===== src/rtl/lcd_text_engine.sv =====
// HD44780-style character-LCD controller: power-up init sequence, then refresh of
// dirty rows from a ROWS x COLS text buffer that can be written at any time.
module lcd_text_engine #(
  parameter int unsigned COLS      = 16,
  parameter int unsigned ROWS      = 2,
  parameter int unsigned PWR_DLY   = 750000,
  parameter int unsigned SETUP_CYC = 4,
  parameter int unsigned EN_CYC    = 16,
  parameter int unsigned CMD_DLY   = 2500,
  parameter int unsigned CLR_DLY   = 105000,
  parameter int unsigned DATA_DLY  = 2500,
  localparam int unsigned ROW_W    = (ROWS > 1) ? $clog2(ROWS) : 1,
  localparam int unsigned COL_W    = (COLS > 1) ? $clog2(COLS) : 1
) (
  input  logic             CLK_50,
  input  logic             nRST,
  input  logic             wr_en,
  input  logic [ROW_W-1:0] wr_row,
  input  logic [COL_W-1:0] wr_col,
  input  logic [7:0]       wr_char,
  input  logic             clear_req,
  output logic [7:0]       LCD_DATA,
  output logic             LCD_RS,
  output logic             LCD_EN,
  output logic             init_done,
  output logic             frame_done,
  output logic             busy
);

  localparam int unsigned MAX_A   = (PWR_DLY > CLR_DLY) ? PWR_DLY : CLR_DLY;
  localparam int unsigned MAX_B   = (CMD_DLY > DATA_DLY) ? CMD_DLY : DATA_DLY;
  localparam int unsigned MAX_C   = (SETUP_CYC > EN_CYC) ? SETUP_CYC : EN_CYC;
  localparam int unsigned MAX_AB  = (MAX_A > MAX_B) ? MAX_A : MAX_B;
  localparam int unsigned MAX_DLY = (MAX_AB > MAX_C) ? MAX_AB : MAX_C;
  localparam int unsigned CNT_W   = $clog2(MAX_DLY + 1);

  typedef enum logic [2:0] {S_PWR, S_INIT, S_SCAN, S_ROWCMD, S_ROWDATA} state_t;
  typedef enum logic [1:0] {P_SETUP, P_PULSE, P_WAIT, P_NEXT} phase_t;

  state_t           state_q, state_d;
  phase_t           phase_q, phase_d;
  logic [CNT_W-1:0] cnt_q, cnt_d, dly_c;
  logic [ROW_W-1:0] row_q, row_d, scan_q, scan_d, sel;
  logic [COL_W-1:0] col_q, col_d, col_n;
  logic [1:0]       idx_q, idx_d;
  logic [7:0]       data_d, start_data;
  logic             rs_d, en_d, busy_d, init_done_d, frame_done_d;
  logic             start, start_rs, byte_done, found, wr_ok;
  logic [ROWS-1:0]  dirty_q, dirty_clr, wr_set;
  logic [7:0]       text_q [ROWS][COLS];

  function automatic logic [7:0] init_byte(input logic [1:0] i);
    case (i)
      2'd0:    return 8'h38;
      2'd1:    return 8'h0C;
      2'd2:    return 8'h01;
      default: return 8'h06;
    endcase
  endfunction

  function automatic logic [7:0] row_cmd(input int unsigned r);
    case (r)
      0:       return 8'h80;
      1:       return 8'hC0;
      2:       return 8'h94;
      default: return 8'hD4;
    endcase
  endfunction

  assign wr_ok = wr_en && (32'(wr_row) < ROWS) && (32'(wr_col) < COLS);
  assign col_n = col_q + COL_W'(1);
  // Clear Display needs the long wait; other commands and characters use their own
  assign dly_c = LCD_RS ? CNT_W'(DATA_DLY) :
                 (LCD_DATA == 8'h01) ? CNT_W'(CLR_DLY) : CNT_W'(CMD_DLY);

  always_comb begin
    wr_set = '0;
    if (wr_ok) wr_set[wr_row] = 1'b1;
  end

  // Lowest dirty row at or after the scan pointer
  always_comb begin
    found = 1'b0;
    sel   = '0;
    for (int i = int'(ROWS) - 1; i >= 0; i--) begin
      if (dirty_q[i] && (i >= int'(scan_q))) begin
        found = 1'b1;
        sel   = ROW_W'(i);
      end
    end
  end

  always_ff @(posedge CLK_50 or negedge nRST) begin
    if (!nRST) begin
      state_q    <= S_PWR;
      phase_q    <= P_SETUP;
      cnt_q      <= '0;
      row_q      <= '0;
      scan_q     <= '0;
      col_q      <= '0;
      idx_q      <= '0;
      LCD_DATA   <= 8'h00;
      LCD_RS     <= 1'b0;
      LCD_EN     <= 1'b0;
      busy       <= 1'b0;
      init_done  <= 1'b0;
      frame_done <= 1'b0;
    end else begin
      state_q    <= state_d;
      phase_q    <= phase_d;
      cnt_q      <= cnt_d;
      row_q      <= row_d;
      scan_q     <= scan_d;
      col_q      <= col_d;
      idx_q      <= idx_d;
      LCD_DATA   <= data_d;
      LCD_RS     <= rs_d;
      LCD_EN     <= en_d;
      busy       <= busy_d;
      init_done  <= init_done_d;
      frame_done <= frame_done_d;
    end
  end

  always_comb begin
    state_d      = state_q;
    phase_d      = phase_q;
    cnt_d        = cnt_q;
    row_d        = row_q;
    scan_d       = scan_q;
    col_d        = col_q;
    idx_d        = idx_q;
    data_d       = LCD_DATA;
    rs_d         = LCD_RS;
    en_d         = LCD_EN;
    busy_d       = busy;
    init_done_d  = init_done;
    frame_done_d = 1'b0;
    dirty_clr    = '0;
    byte_done    = 1'b0;
    start        = 1'b0;
    start_data   = 8'h00;
    start_rs     = 1'b0;

    case (state_q)
      S_PWR: begin
        if (cnt_q == CNT_W'(PWR_DLY - 1)) begin
          state_d    = S_INIT;
          idx_d      = 2'd0;
          start      = 1'b1;
          start_data = init_byte(2'd0);
        end else begin
          cnt_d = cnt_q + CNT_W'(1);
        end
      end
      S_SCAN: begin
        if (found) begin
          state_d        = S_ROWCMD;
          row_d          = sel;
          dirty_clr[sel] = 1'b1;
          start          = 1'b1;
          start_data     = row_cmd(32'(sel));
        end else if (scan_q != '0) begin
          frame_done_d = 1'b1;
          scan_d       = '0;
        end
      end
      default: begin
        case (phase_q)
          P_SETUP: begin
            if (cnt_q == CNT_W'(SETUP_CYC - 1)) begin
              phase_d = P_PULSE;
              cnt_d   = '0;
              en_d    = 1'b1;
            end else cnt_d = cnt_q + CNT_W'(1);
          end
          P_PULSE: begin
            if (cnt_q == CNT_W'(EN_CYC - 1)) begin
              phase_d = P_WAIT;
              cnt_d   = '0;
              en_d    = 1'b0;
            end else cnt_d = cnt_q + CNT_W'(1);
          end
          P_WAIT: begin
            if (cnt_q == dly_c - CNT_W'(1)) begin
              phase_d = P_NEXT;
              cnt_d   = '0;
            end else cnt_d = cnt_q + CNT_W'(1);
          end
          default: byte_done = 1'b1;
        endcase
      end
    endcase

    // Sequencing after a completed byte
    if (byte_done) begin
      case (state_q)
        S_INIT: begin
          if (idx_q == 2'd3) begin
            state_d     = S_SCAN;
            busy_d      = 1'b0;
            init_done_d = 1'b1;
            scan_d      = '0;
          end else begin
            idx_d      = idx_q + 2'd1;
            start      = 1'b1;
            start_data = init_byte(idx_q + 2'd1);
          end
        end
        S_ROWCMD: begin
          state_d    = S_ROWDATA;
          col_d      = '0;
          start      = 1'b1;
          start_rs   = 1'b1;
          start_data = text_q[row_q][0];
        end
        S_ROWDATA: begin
          if (32'(col_q) == COLS - 1) begin
            state_d = S_SCAN;
            busy_d  = 1'b0;
            if (32'(row_q) == ROWS - 1) begin
              frame_done_d = 1'b1;
              scan_d       = '0;
            end else begin
              scan_d = row_q + ROW_W'(1);
            end
          end else begin
            col_d      = col_n;
            start      = 1'b1;
            start_rs   = 1'b1;
            start_data = text_q[row_q][col_n];
          end
        end
        default: ;
      endcase
    end

    if (start) begin
      phase_d = P_SETUP;
      cnt_d   = '0;
      data_d  = start_data;
      rs_d    = start_rs;
      busy_d  = 1'b1;
    end
  end

  // Text buffer and dirty flags; clear beats a simultaneous write
  always_ff @(posedge CLK_50 or negedge nRST) begin
    if (!nRST) begin
      for (int r = 0; r < int'(ROWS); r++)
        for (int c = 0; c < int'(COLS); c++) text_q[r][c] <= 8'h20;
      dirty_q <= '1;
    end else if (clear_req) begin
      for (int r = 0; r < int'(ROWS); r++)
        for (int c = 0; c < int'(COLS); c++) text_q[r][c] <= 8'h20;
      dirty_q <= '1;
    end else begin
      dirty_q <= (dirty_q & ~dirty_clr) | wr_set;
      if (wr_ok) text_q[wr_row][wr_col] <= wr_char;
    end
  end

endmodule

===== config.mk =====
export PLATFORM = ihp-sg13g2
export DESIGN_NAME = lcd_text_engine
export DESIGN_NICKNAME = d
export VERILOG_FILES = /design/src/rtl/lcd_text_engine.sv
export SDC_FILE = /design/constraint.sdc
export NUM_CORES = 1
export LEC_CHECK = 0
export BUFFER_PORTS_ARGS = -buffer_cell sg13g2_buf_2
export CORE_UTILIZATION = 43
export DETAILED_ROUTE_END_ITERATION = 8
export GPL_TIMING_DRIVEN = 0
export PLACE_DENSITY = 0.59
export SKIP_CTS_REPAIR_TIMING = 1
export SYNTH_ARGS = -nofsm -noshare
export SYNTH_HDL_FRONTEND = slang
export SYNTH_SLANG_ARGS = --single-unit

===== constraint.sdc =====
create_clock -name CLK_50 -period 1.6 [get_ports CLK_50]
set_clock_uncertainty 0.15 [all_clocks]
set_input_delay 0.32 -clock CLK_50 [delete_from_list [all_inputs] [get_ports CLK_50]]
set_output_delay 0.32 -clock CLK_50 [all_outputs]
set_load 0.05 [all_outputs]

==> metrics.md, run 1 <==
| Metric | Value |
|---|---|
| Post-synth cell types | 35 |
| # Taps | 0 |
| Max FO, Critical Path | 8 |
| Yosys top cell by area | dfrbpq_1 |
| WL Metal3 | 42100 um |
| Post-DP HPWL | 71500 um |
| Filler cells | 3873 |
| Origin of the critical flop-to-flop path | row_q |
| First-pass GRT wire length | 127000 um |
| Worst Setup End Kind | flop |
| Worst R2R Path Depth | 11 |
| Sequential-to-total area share from yosys stat | 0.496 |
| Net Sw Frac | 0.163 |
| Die area | 89600 sq um |
| Cts bufs inserted | 47 |
| Pre-Repair DR Iteration Count | 5 |
| R2R Setup Slk | -0.22 ns |
| Via density per instance | 7.18 |
| Largest cells by area after synthesis | dfrbpq_1 50%, nand2_1 12%, a21oi_1 8.9% |
| Antenna Diode Count | 0 |
| # H-tree levels | 3 |
| Core area | 68900 sq um |
| Cell internal pwr | 0.0145 W |
| Power density cells | 486 nW/um^2 |
| Post-Layout Cell Count | 2221 |
| Area occupied by multi-input gates | 13100 sq um |
| Post-Place Cell Area | 31500 sq um |
| Dpl cells | 2101 |
| Top-count cell post-synth | nand2_1 |
| Clk sinks | 304 |
| Routability congestion estimate from global placement | 0.515 |
| Final WL | 92200 um |
| Clock Path Buffers | 3 |
| Clock Power Share | 0.368 |
| Initial Util | 0.436 |
| Cell Area, Synth | 30000 sq um |
| Post-layout util | 0.518 |
| CP arrival | 1.86 ns |
| Synth Register Bits | 304 |
| Die extent in x | 299 um |
| VDD IR max | 36100 uV |
| Hold EP | dirty_q[1] |
| RSZ-0062 raised after global routing | true |
| Register cell area after layout | 14900 sq um |
| DRT antenna net count | 0 |
| DRT iter0 DRCs | 1511 |
| Yosys top cell area share | 0.496 |
| Global route total overflow | 0 |
| Port Buffer Count | 15 |
| Largest net degree at the start of global routing | 9 |
| Combinational power share | 0.034 |
| Post-synthesis cell count | 1903 |
| Initial antenna violation count | 0 |
| Critical R2R Capture | LCD_DATA[6] |
| Number of cell rows | 69 |
| Fmax | 551 MHz |
| IO Count | 30 |
| Startpoint Class | flop |
| Max-fanout violation count | 0 |
| Count of final setup violators | 18 |
| Vias in the first global route | 15000 |
| Fin crit share | 1.13 |
| DR vias | 15900 |
| Final hold violation count | 0 |
| TritonCTS clock tree | done |
| DIE HEIGHT | 299 um |
| Violated checks | setup timing |
| GR Util All Layers | 0.131 |
| Synthesized Nets | 1920 |
| Critical path type | flop to flop |
| Mean instance size in the synthesized netlist | 15.8 sq um |
| Wl on Metal2 | 41200 um |
| Slew @ Worst Pin | 0.445 ns |
| Slew Viols, Final | 0 |
| Hold Path Stages | 2 |
| Clk pin slew, worst setup/hold paths | 0.03 ns |
| Min-Delay Path Class | input port to flop |
| Top_reg_cell synth | dfrbpq_1 |
| Hold path start | wr_en |
| Max-cap violations | 0 |
| Drt drc | 0 |
| Worst skew pair latency | 0.33 ns |
| Finished Cell Area | 35700 sq um |
| Slew headroom | 0.823 |
| Sequential Power Share | 0.598 |
| Pwr Total | 0.0173 W |
| Metal4 wire len | 8210 um |
| Layout Nets | 2238 |
| CP Data Required Time | 1.64 ns |
| Root Driver | buf_8 |
| Yosys warning total | 1 |
| Area grow syn2layout | 18.7% |
| Status | finished, violations left |
| Synth top cells by count | 506 x nand2_1, 304 x dfrbpq_1, 294 x a21oi_1 |
| Sw Pwr | 0.00282 W |
| Lkg Pwr | 2290 nW |
| Share of layout cells above drive strength 1 | 0.115 |
| Min cycle time layout | 1.82 ns |
| Final Worst Setup Slack | -0.216 ns |
| Pre-CTS setup slack | -1.58 ns |
| Wirelength per Cell | 41.5 um |
[power by group through the flow]
stage	Clock (W)	Sequential [W]	Combinational, W
floorplan	0	0.0104	0.000203
global placement	0	0.0105	0.000471
detailed placement	0	0.0104	0.000579
CTS	0.00635	0.0104	0.000581
global route	0.00664	0.0104	0.000637
finish	0.00637	0.0104	0.000596
[cell type report]
class	count	area share
plain buffers	229	0.0711
clock buffers	49	0.0568
inverters	26	0.00417
multi-input cells	1341	0.367
flip-flops and latches	304	0.418
repair buffers	272	0.0828
[how the worst max path moves through the flow]
stage | startpoint | to | slack, ns | depth (start not counted)
2_1_floorplan | cnt_q[0] | cnt_q[16] | 0.10 | 9
3_3_place_gp | nRST | text_q[17] | -3.00 | 1
3_5_place_dp | row_q | LCD_DATA[7] | -1.58 | 12
4_1_cts | row_q | LCD_DATA[7] | -1.59 | 12
5_1_grt | row_q | LCD_DATA[6] | -0.30 | 11
6_report | row_q | LCD_DATA[6] | -0.22 | 11
[stage by stage]
step           hold slack [ns]  TNS (ns)
3_3_place_gp             0.122   -907.49
3_5_place_dp             0.125    -84.70
4_1_cts                 0.0362    -27.79
5_1_grt                 0.0346     -3.14
2_1_floorplan            0.123         0
6_report                0.0703     -1.66
[cell families (layout without fill, tap and decap cells)]
logic type / Yosys count / count (layout) / synth area share
AO/OA/AOI/OAI: 408 / 408 / 0.131
XOR/XNOR: 11 / 11 / 0.00532
buffers and inverters: 258 / 576 / 0.0742
flip-flops: 304 / 304 / 0.496
multiplexers: 91 / 91 / 0.0749
AND/OR/NAND/NOR: 831 / 831 / 0.218
[per-layer routing]
layer / vias to the layer above / share of wire / GRT usage
Metal1: 7274 / - / -
Metal2: 7745 / 0.45 / 0.305
Metal3: 880 / 0.46 / 0.216
Metal4: 42 / 0.089 / 0.00875
Metal5: - / 0.0074 / 0.00284
[placed cells by master (no fill, tap or decap), drive strengths merged]
| master | n |
|---|---|
| and4 | 3 |
| xor2 | 8 |
| inv | 26 |
| nand4 | 19 |
| nor4 | 10 |
| nand3 | 21 |
| nor2b | 19 |
| xnor2 | 3 |
| and3 | 4 |
| nor3 | 22 |
| and2 | 27 |
| a22oi | 25 |
| a21o | 9 |
| nand2 | 507 |
| buf | 550 |
| dfrbpq | 304 |
| mux2 | 61 |
| nand3b | 5 |
| a221oi | 31 |
| mux4 | 30 |
| a21oi | 294 |
| or2 | 14 |
| nand2b | 24 |
| nor2 | 147 |
| or3 | 7 |
| o21ai | 49 |
| or4 | 2 |
[critical path, cell delays in order, from the launching register on]
cell and delay (ns):
dfrbpq_2 0.19, buf_8 0.08, buf_16 0.08, buf_16 0.07, buf_16 0.07, buf_16 0.07
buf_16 0.07, mux2_1 0.16, a221oi_1 0.34, nor3_2 0.13, a221oi_1 0.18, a22oi_1 0.09
[registers in the layout, summed over array words and instances (netlist names)]
signal / cells
LCD_RS: 1
dirty_q: 2
cnt_q: 20
idx_q: 2
col_q: 4
init_done: 1
frame_done: 1
scan_q: 1
row_q: 1
phase_q: 2
state_q: 3
LCD_EN: 1
text_q: 256
LCD_DATA: 8
busy: 1
No activity file was read; power rests on OpenSTA's default activity.
==> inputs of run 2 (changes only) <==
--- a/config.mk
+++ b/config.mk
@@ -5,11 +5,11 @@
 export SDC_FILE = /design/constraint.sdc
 export NUM_CORES = 1
 export LEC_CHECK = 0
-export BUFFER_PORTS_ARGS = -buffer_cell sg13g2_buf_2
-export CORE_UTILIZATION = 43
+export BUFFER_PORTS_ARGS = -buffer_cell sg13g2_buf_1
+export CORE_UTILIZATION = 45
 export DETAILED_ROUTE_END_ITERATION = 8
 export GPL_TIMING_DRIVEN = 0
-export PLACE_DENSITY = 0.59
+export PLACE_DENSITY = 0.61
 export SKIP_CTS_REPAIR_TIMING = 1
 export SYNTH_ARGS = -nofsm -noshare
 export SYNTH_HDL_FRONTEND = slang
==> constraint.sdc (replaced) <==
create_clock -name CLK_50 -period 1.7 [get_ports CLK_50]
set_clock_uncertainty 0.15 [all_clocks]
set_input_delay 0.34 -clock CLK_50 [delete_from_list [all_inputs] [get_ports CLK_50]]
set_output_delay 0.34 -clock CLK_50 [all_outputs]
set_load 0.05 [all_outputs]
==> run 2 against run 1 <==
Effect of this change: worst hold slack improved by 0.032 ns; combinational power is 4.7% lower; die area down 3.9%; the run still ends with setup timing unresolved; sequential power fell by 6%; cell count down 1.3%; utilization grew 1.9 points; worst setup slack better by 0.11 ns; critical path depth down 1; routed wire length fell by 1.3%; clock-buffer cell count stayed put; critical endpoint is now LCD_DATA[4].
==> metrics.md, run 2 (synthesis results as in run 1) <==
| Metric | Value |
|---|---|
| Fin crit share | 1.06 |
| Crit path top cell by count | buf_4 |
| Pre-CTS setup slack | -1.38 ns |
| Status | finished, violations left |
| Critical path type | flop to flop |
| GR Util All Layers | 0.136 |
| Final Worst Setup Slack | -0.109 ns |
| Count of final setup violators | 7 |
| Final hold violation count | 0 |
| Worst skew pair latency | 0.32 ns |
| Startpoint Class | flop |
| Clock Path Buffers | 3 |
| Largest net degree at the start of global routing | 9 |
| Origin of the critical flop-to-flop path | col_q[0] |
| Final WL | 91100 um |
| Lkg Pwr | 2100 nW |
| Area occupied by multi-input gates | 13100 sq um |
| Initial antenna violation count | 0 |
| Largest regs | text_q (256), cnt_q (20), LCD_DATA (8) |
| Max FO, Critical Path | 8 |
| DR vias | 15900 |
| Top reg by flops | text_q |
| Fmax | 553 MHz |
| Initial Util | 0.460 |
| Post-DP HPWL | 71300 um |
| Slew Viols, Final | 0 |
| Worst R2R Path Depth | 10 |
| Layout Nets | 2210 |
| DIE HEIGHT | 293 um |
| Commonest non-fill, non-tap cell in the layout | nand2_1 |
| Clk sinks | 304 |
| Post-layout util | 0.537 |
| Max incr delay on CP | 0.28 ns |
| Critical R2R Capture | LCD_DATA[4] |
| VDD IR max | 30000 uV |
| Min-Delay Path Class | input port to flop |
| Port Buffer Count | 15 |
| Share of layout cells above drive strength 1 | 0.0967 |
| First-pass GRT wire length | 127000 um |
| CP arrival | 1.84 ns |
| Hold Path Stages | 3 |
| Global route total overflow | 0 |
| Critical Path Start | col_q[0] |
| WHS | 0.102 ns |
| RSZ-0062 raised after global routing | true |
| Finished Cell Area | 35000 sq um |
| Core area | 65300 sq um |
| Vias in the first global route | 15100 |
| Slew headroom | 0.827 |
| # Taps | 0 |
| Cts bufs inserted | 47 |
| Clk pin slew, worst setup/hold paths | 0.03 ns |
| Max-cap violations | 0 |
| Violated checks | setup timing |
| Die extent in x | 293 um |
| Final setup TNS | -0.450 ns |
| Filler cells | 3616 |
| Drt drc | 0 |
| # H-tree levels | 3 |
| Wirelength per Cell | 41.5 um |
| Worst path cell trace | buf_4 > buf_2 > buf_4 > inv_2 > buf_2 > buf_4 > mux4_1 > nor2b_1 > a221oi_1 > a21oi_1 |
| Pre-Repair DR Iteration Count | 5 |
| Die area | 86000 sq um |
| Root Driver | buf_8 |
| Max-fanout violation count | 0 |
| Hold path start | wr_char[2] |
| DRT antenna net count | 0 |
| Routability congestion estimate from global placement | 0.513 |
| Slew @ Worst Pin | 0.433 ns |
| Most frequent cells in the layout | 505 x nand2_1, 352 x buf_1, 303 x dfrbpq_1 |
| Area grow syn2layout | 16.7% |
| Worst Setup End Kind | flop |
| Slowest-stage cell, CP | mux4_1 |
| Max reg flops | 256 |
| DRT iter0 DRCs | 1306 |
| R2R Setup Slk | -0.11 ns |
| Min cycle time layout | 1.81 ns |
| Post-Place Cell Area | 31500 sq um |
| Power density cells | 465 nW/um^2 |
| Hold EP | text_q[82] |
| TritonCTS clock tree | done |
| Via density per instance | 7.23 |
| CP Data Required Time | 1.73 ns |
| Antenna Diode Count | 0 |
| IO Count | 30 |
| Number of cell rows | 67 |
| Register cell area after layout | 14900 sq um |
-- run 2: worst max-delay path, delay by kind of cell (launching register included) --
kind	cells	cell delay (ns)
compound gates	2	0.28
simple gates	1	0.09
flops	1	0.17
mux	1	0.28
buf+inv	6	0.70
-- run 2: worst max path at each step --
| stage | endpoint | slack (ns) | cells after the start |
|---|---|---|---|
| floorplan | cnt_q[16] | 0.20 | 9 |
| global placement | text_q[19] | -6.50 | 1 |
| detailed placement | LCD_DATA[3] | -1.38 | 12 |
| CTS | LCD_DATA[3] | -1.39 | 12 |
| global route | LCD_DATA[4] | -0.13 | 9 |
| finish | LCD_DATA[4] | -0.11 | 10 |
-- run 2: power by group --
part	internal [W]	switching [W]
sequential	0.00973	0.0000170
combinational	0.000116	0.000452
clock	0.00380	0.00218
total	0.0136	0.00265
-- run 2: layout make-up --
cell class / count / share of cell area
clock buffers: 49 / 0.0578
flip-flops and latches: 304 / 0.425
repair buffers: 241 / 0.0708
plain buffers: 232 / 0.0692
multi-input cells: 1341 / 0.373
inverters: 26 / 0.00435
-- run 2: layer usage --
layer | vias up | routed length (um) | share of wire | global-route usage
Metal1 | 7213 | - | - | -
Metal2 | 7661 | 39800 | 0.44 | 0.312
Metal3 | 921 | 42500 | 0.47 | 0.230
Metal4 | 56 | 8120 | 0.089 | 0.00875
Metal5 | - | 668 | 0.0073 | 0.00161
-- run 2: metrics by stage --
step	power [W]	std cells
2_1_floorplan	0.0100	1903
3_3_place_gp	0.0105	1918
3_5_place_dp	0.0104	2102
4_1_cts	0.0162	2151
5_1_grt	0.0165	2193
6_report	0.0163	2193
==> inputs of run 3 (changes only) <==
--- a/config.mk
+++ b/config.mk
@@ -6,6 +6,7 @@
 export NUM_CORES = 1
 export LEC_CHECK = 0
 export BUFFER_PORTS_ARGS = -buffer_cell sg13g2_buf_1
+export CORE_ASPECT_RATIO = 0.8
 export CORE_UTILIZATION = 45
 export DETAILED_ROUTE_END_ITERATION = 8
 export GPL_TIMING_DRIVEN = 0
==> run 3 against run 2 <==
Effect of this change: the flow still finishes with violations (setup timing); die area is 0.13% higher; sequential share of layout area is 0.35 points lower; fmax is 1.1% higher; global-route usage is 0.060 points lower; register-to-register slack better by 0.02 ns.
==> metrics.md, run 3 (synthesis results as in run 1) <==
| Metric | Value |
|---|---|
| Area grow syn2layout | 17.6% |
| Filler cells | 3618 |
| CP Data Required Time | 1.68 ns |
| Register cell area after layout | 14900 sq um |
| Critical path type | flop to flop |
| Hold path start | init_done |
| Count of final setup violators | 5 |
| DRT antenna net count | 0 |
| Crit path to | LCD_DATA[4] |
| Violated checks | setup timing |
| IO Count | 30 |
| Startpoint Class | flop |
| Final Worst Setup Slack | -0.0903 ns |
| GR Util All Layers | 0.135 |
| RSZ-0062 raised after global routing | true |
| Die area | 86200 sq um |
| Pre-CTS setup slack | -1.37 ns |
| Final setup TNS | -0.195 ns |
| Min-Delay Path Class | flop to flop |
| Most frequent cells in the layout | 505 x nand2_1, 331 x buf_1, 302 x dfrbpq_1 |
| TritonCTS clock tree | done |
| Post-DP HPWL | 71000 um |
| Cts bufs inserted | 47 |
| Post-Layout Cell Count | 2191 |
| Dpl cells | 2100 |
| WHS | 0.128 ns |
| Drt drc | 0 |
| Clk pin slew, worst setup/hold paths | 0.03 ns |
| Commonest non-fill, non-tap cell in the layout | nand2_1 |
| Max-cap violations | 0 |
| DRT iter0 DRCs | 1051 |
| Routability congestion estimate from global placement | 0.534 |
| Wirelength per Cell | 41.4 um |
| Worst R2R Path Depth | 9 |
| Clock Power Share | 0.386 |
| Power density cells | 475 nW/um^2 |
| # Taps | 0 |
| Core area | 65400 sq um |
| Port Buffer Count | 15 |
| Combinational power share | 0.033 |
| Slew headroom | 0.814 |
| Sw Pwr | 0.00274 W |
| Pre-Repair DR Iteration Count | 5 |
| Critical Path Start | col_q[1] |
| Top reg by flops | text_q |
| Min cycle time layout | 1.79 ns |
| Area occupied by multi-input gates | 13100 sq um |
| Number of cell rows | 60 |
| Vias in the first global route | 15100 |
| Layout Nets | 2208 |
| Final WL | 90700 um |
| First-pass GRT wire length | 127000 um |
| Status | finished, violations left |
| Fin crit share | 1.05 |
| Clk sinks | 304 |
| Largest regs | text_q (256), cnt_q (20), LCD_DATA (8) |
| Max FO, Critical Path | 8 |
| VDD IR max | 11800 uV |
| Share of layout cells above drive strength 1 | 0.105 |
| Worst Setup End Kind | flop |
| R2R Setup Slk | -0.09 ns |
| Root Driver | buf_16 |
| # H-tree levels | 3 |
| Antenna Diode Count | 0 |
| Via density per instance | 7.08 |
| Global route total overflow | 0 |
| Initial Util | 0.459 |
| Lkg Pwr | 2090 nW |
| Max-fanout violation count | 0 |
| Die extent in x | 324 um |
| Origin of the critical flop-to-flop path | col_q[1] |
| Clock Path Buffers | 3 |
| Cell internal pwr | 0.0140 W |
| Slew Viols, Final | 0 |
| DIE HEIGHT | 266 um |
| CP arrival | 1.77 ns |
| Slew @ Worst Pin | 0.467 ns |
| Largest net degree at the start of global routing | 9 |
| Initial antenna violation count | 0 |
| Post-layout util | 0.540 |
| Sequential Power Share | 0.581 |
| Fmax | 559 MHz |
| Critical R2R Capture | LCD_DATA[4] |
| Final hold violation count | 0 |
| Worst skew pair latency | 0.27 ns |
| DR vias | 15500 |
| Max reg flops | 256 |
| Net Sw Frac | 0.163 |
## run 3: routing by layer
metal   vias to the layer above  GRT usage  wire length (um)
Metal2                     7526      0.286             39100
Metal3                      720      0.245             44500
Metal1                     7218          -                 -
Metal4                       44    0.00841              5690
Metal5                        -    0.00530              1420
## run 3: final cells by class
type,count,area share
multi-input cells,1341,0.369
flip-flops and latches,304,0.422
clock buffers,49,0.0629
plain buffers,232,0.0705
inverters,26,0.00437
repair buffers,239,0.0712
## run 3: worst min path at each step
stage	slack, ns	cells after the start	to
2_1_floorplan	0.12	2	text_q[180]
3_3_place_gp	0.12	1	init_done
3_5_place_dp	0.12	1	init_done
4_1_cts	0.12	3	text_q[89]
5_1_grt	0.14	1	init_done
6_report	0.13	1	init_done
## run 3: per-stage QoR
step           total power, W  area [sq um]
2_1_floorplan          0.0100         30000
3_3_place_gp           0.0105         30100
3_5_place_dp           0.0104         31500
4_1_cts                0.0167         33700
5_1_grt                0.0170         35300
6_report               0.0168         35300
## run 3: power groups by stage
| stage | sequential (W) | combinational, W | clock (W) |
|---|---|---|---|
| 2_1_floorplan | 0.00982 | 0.000191 | 0 |
| 3_3_place_gp | 0.0100 | 0.000449 | 0 |
| 3_5_place_dp | 0.00983 | 0.000542 | 0 |
| 4_1_cts | 0.00975 | 0.000543 | 0.00642 |
| 5_1_grt | 0.00975 | 0.000597 | 0.00669 |
| 6_report | 0.00975 | 0.000560 | 0.00647 |
## run 3: worst max-delay path, stage by stage (launching register included)
cell and delay (ns):
dfrbpq_1 0.19, buf_8 0.09, nor2b_1 0.11, buf_2 0.15, buf_2 0.17, buf_8 0.13
a221oi_1 0.09, nand2b_1 0.12, a221oi_1 0.33, a21oi_1 0.13
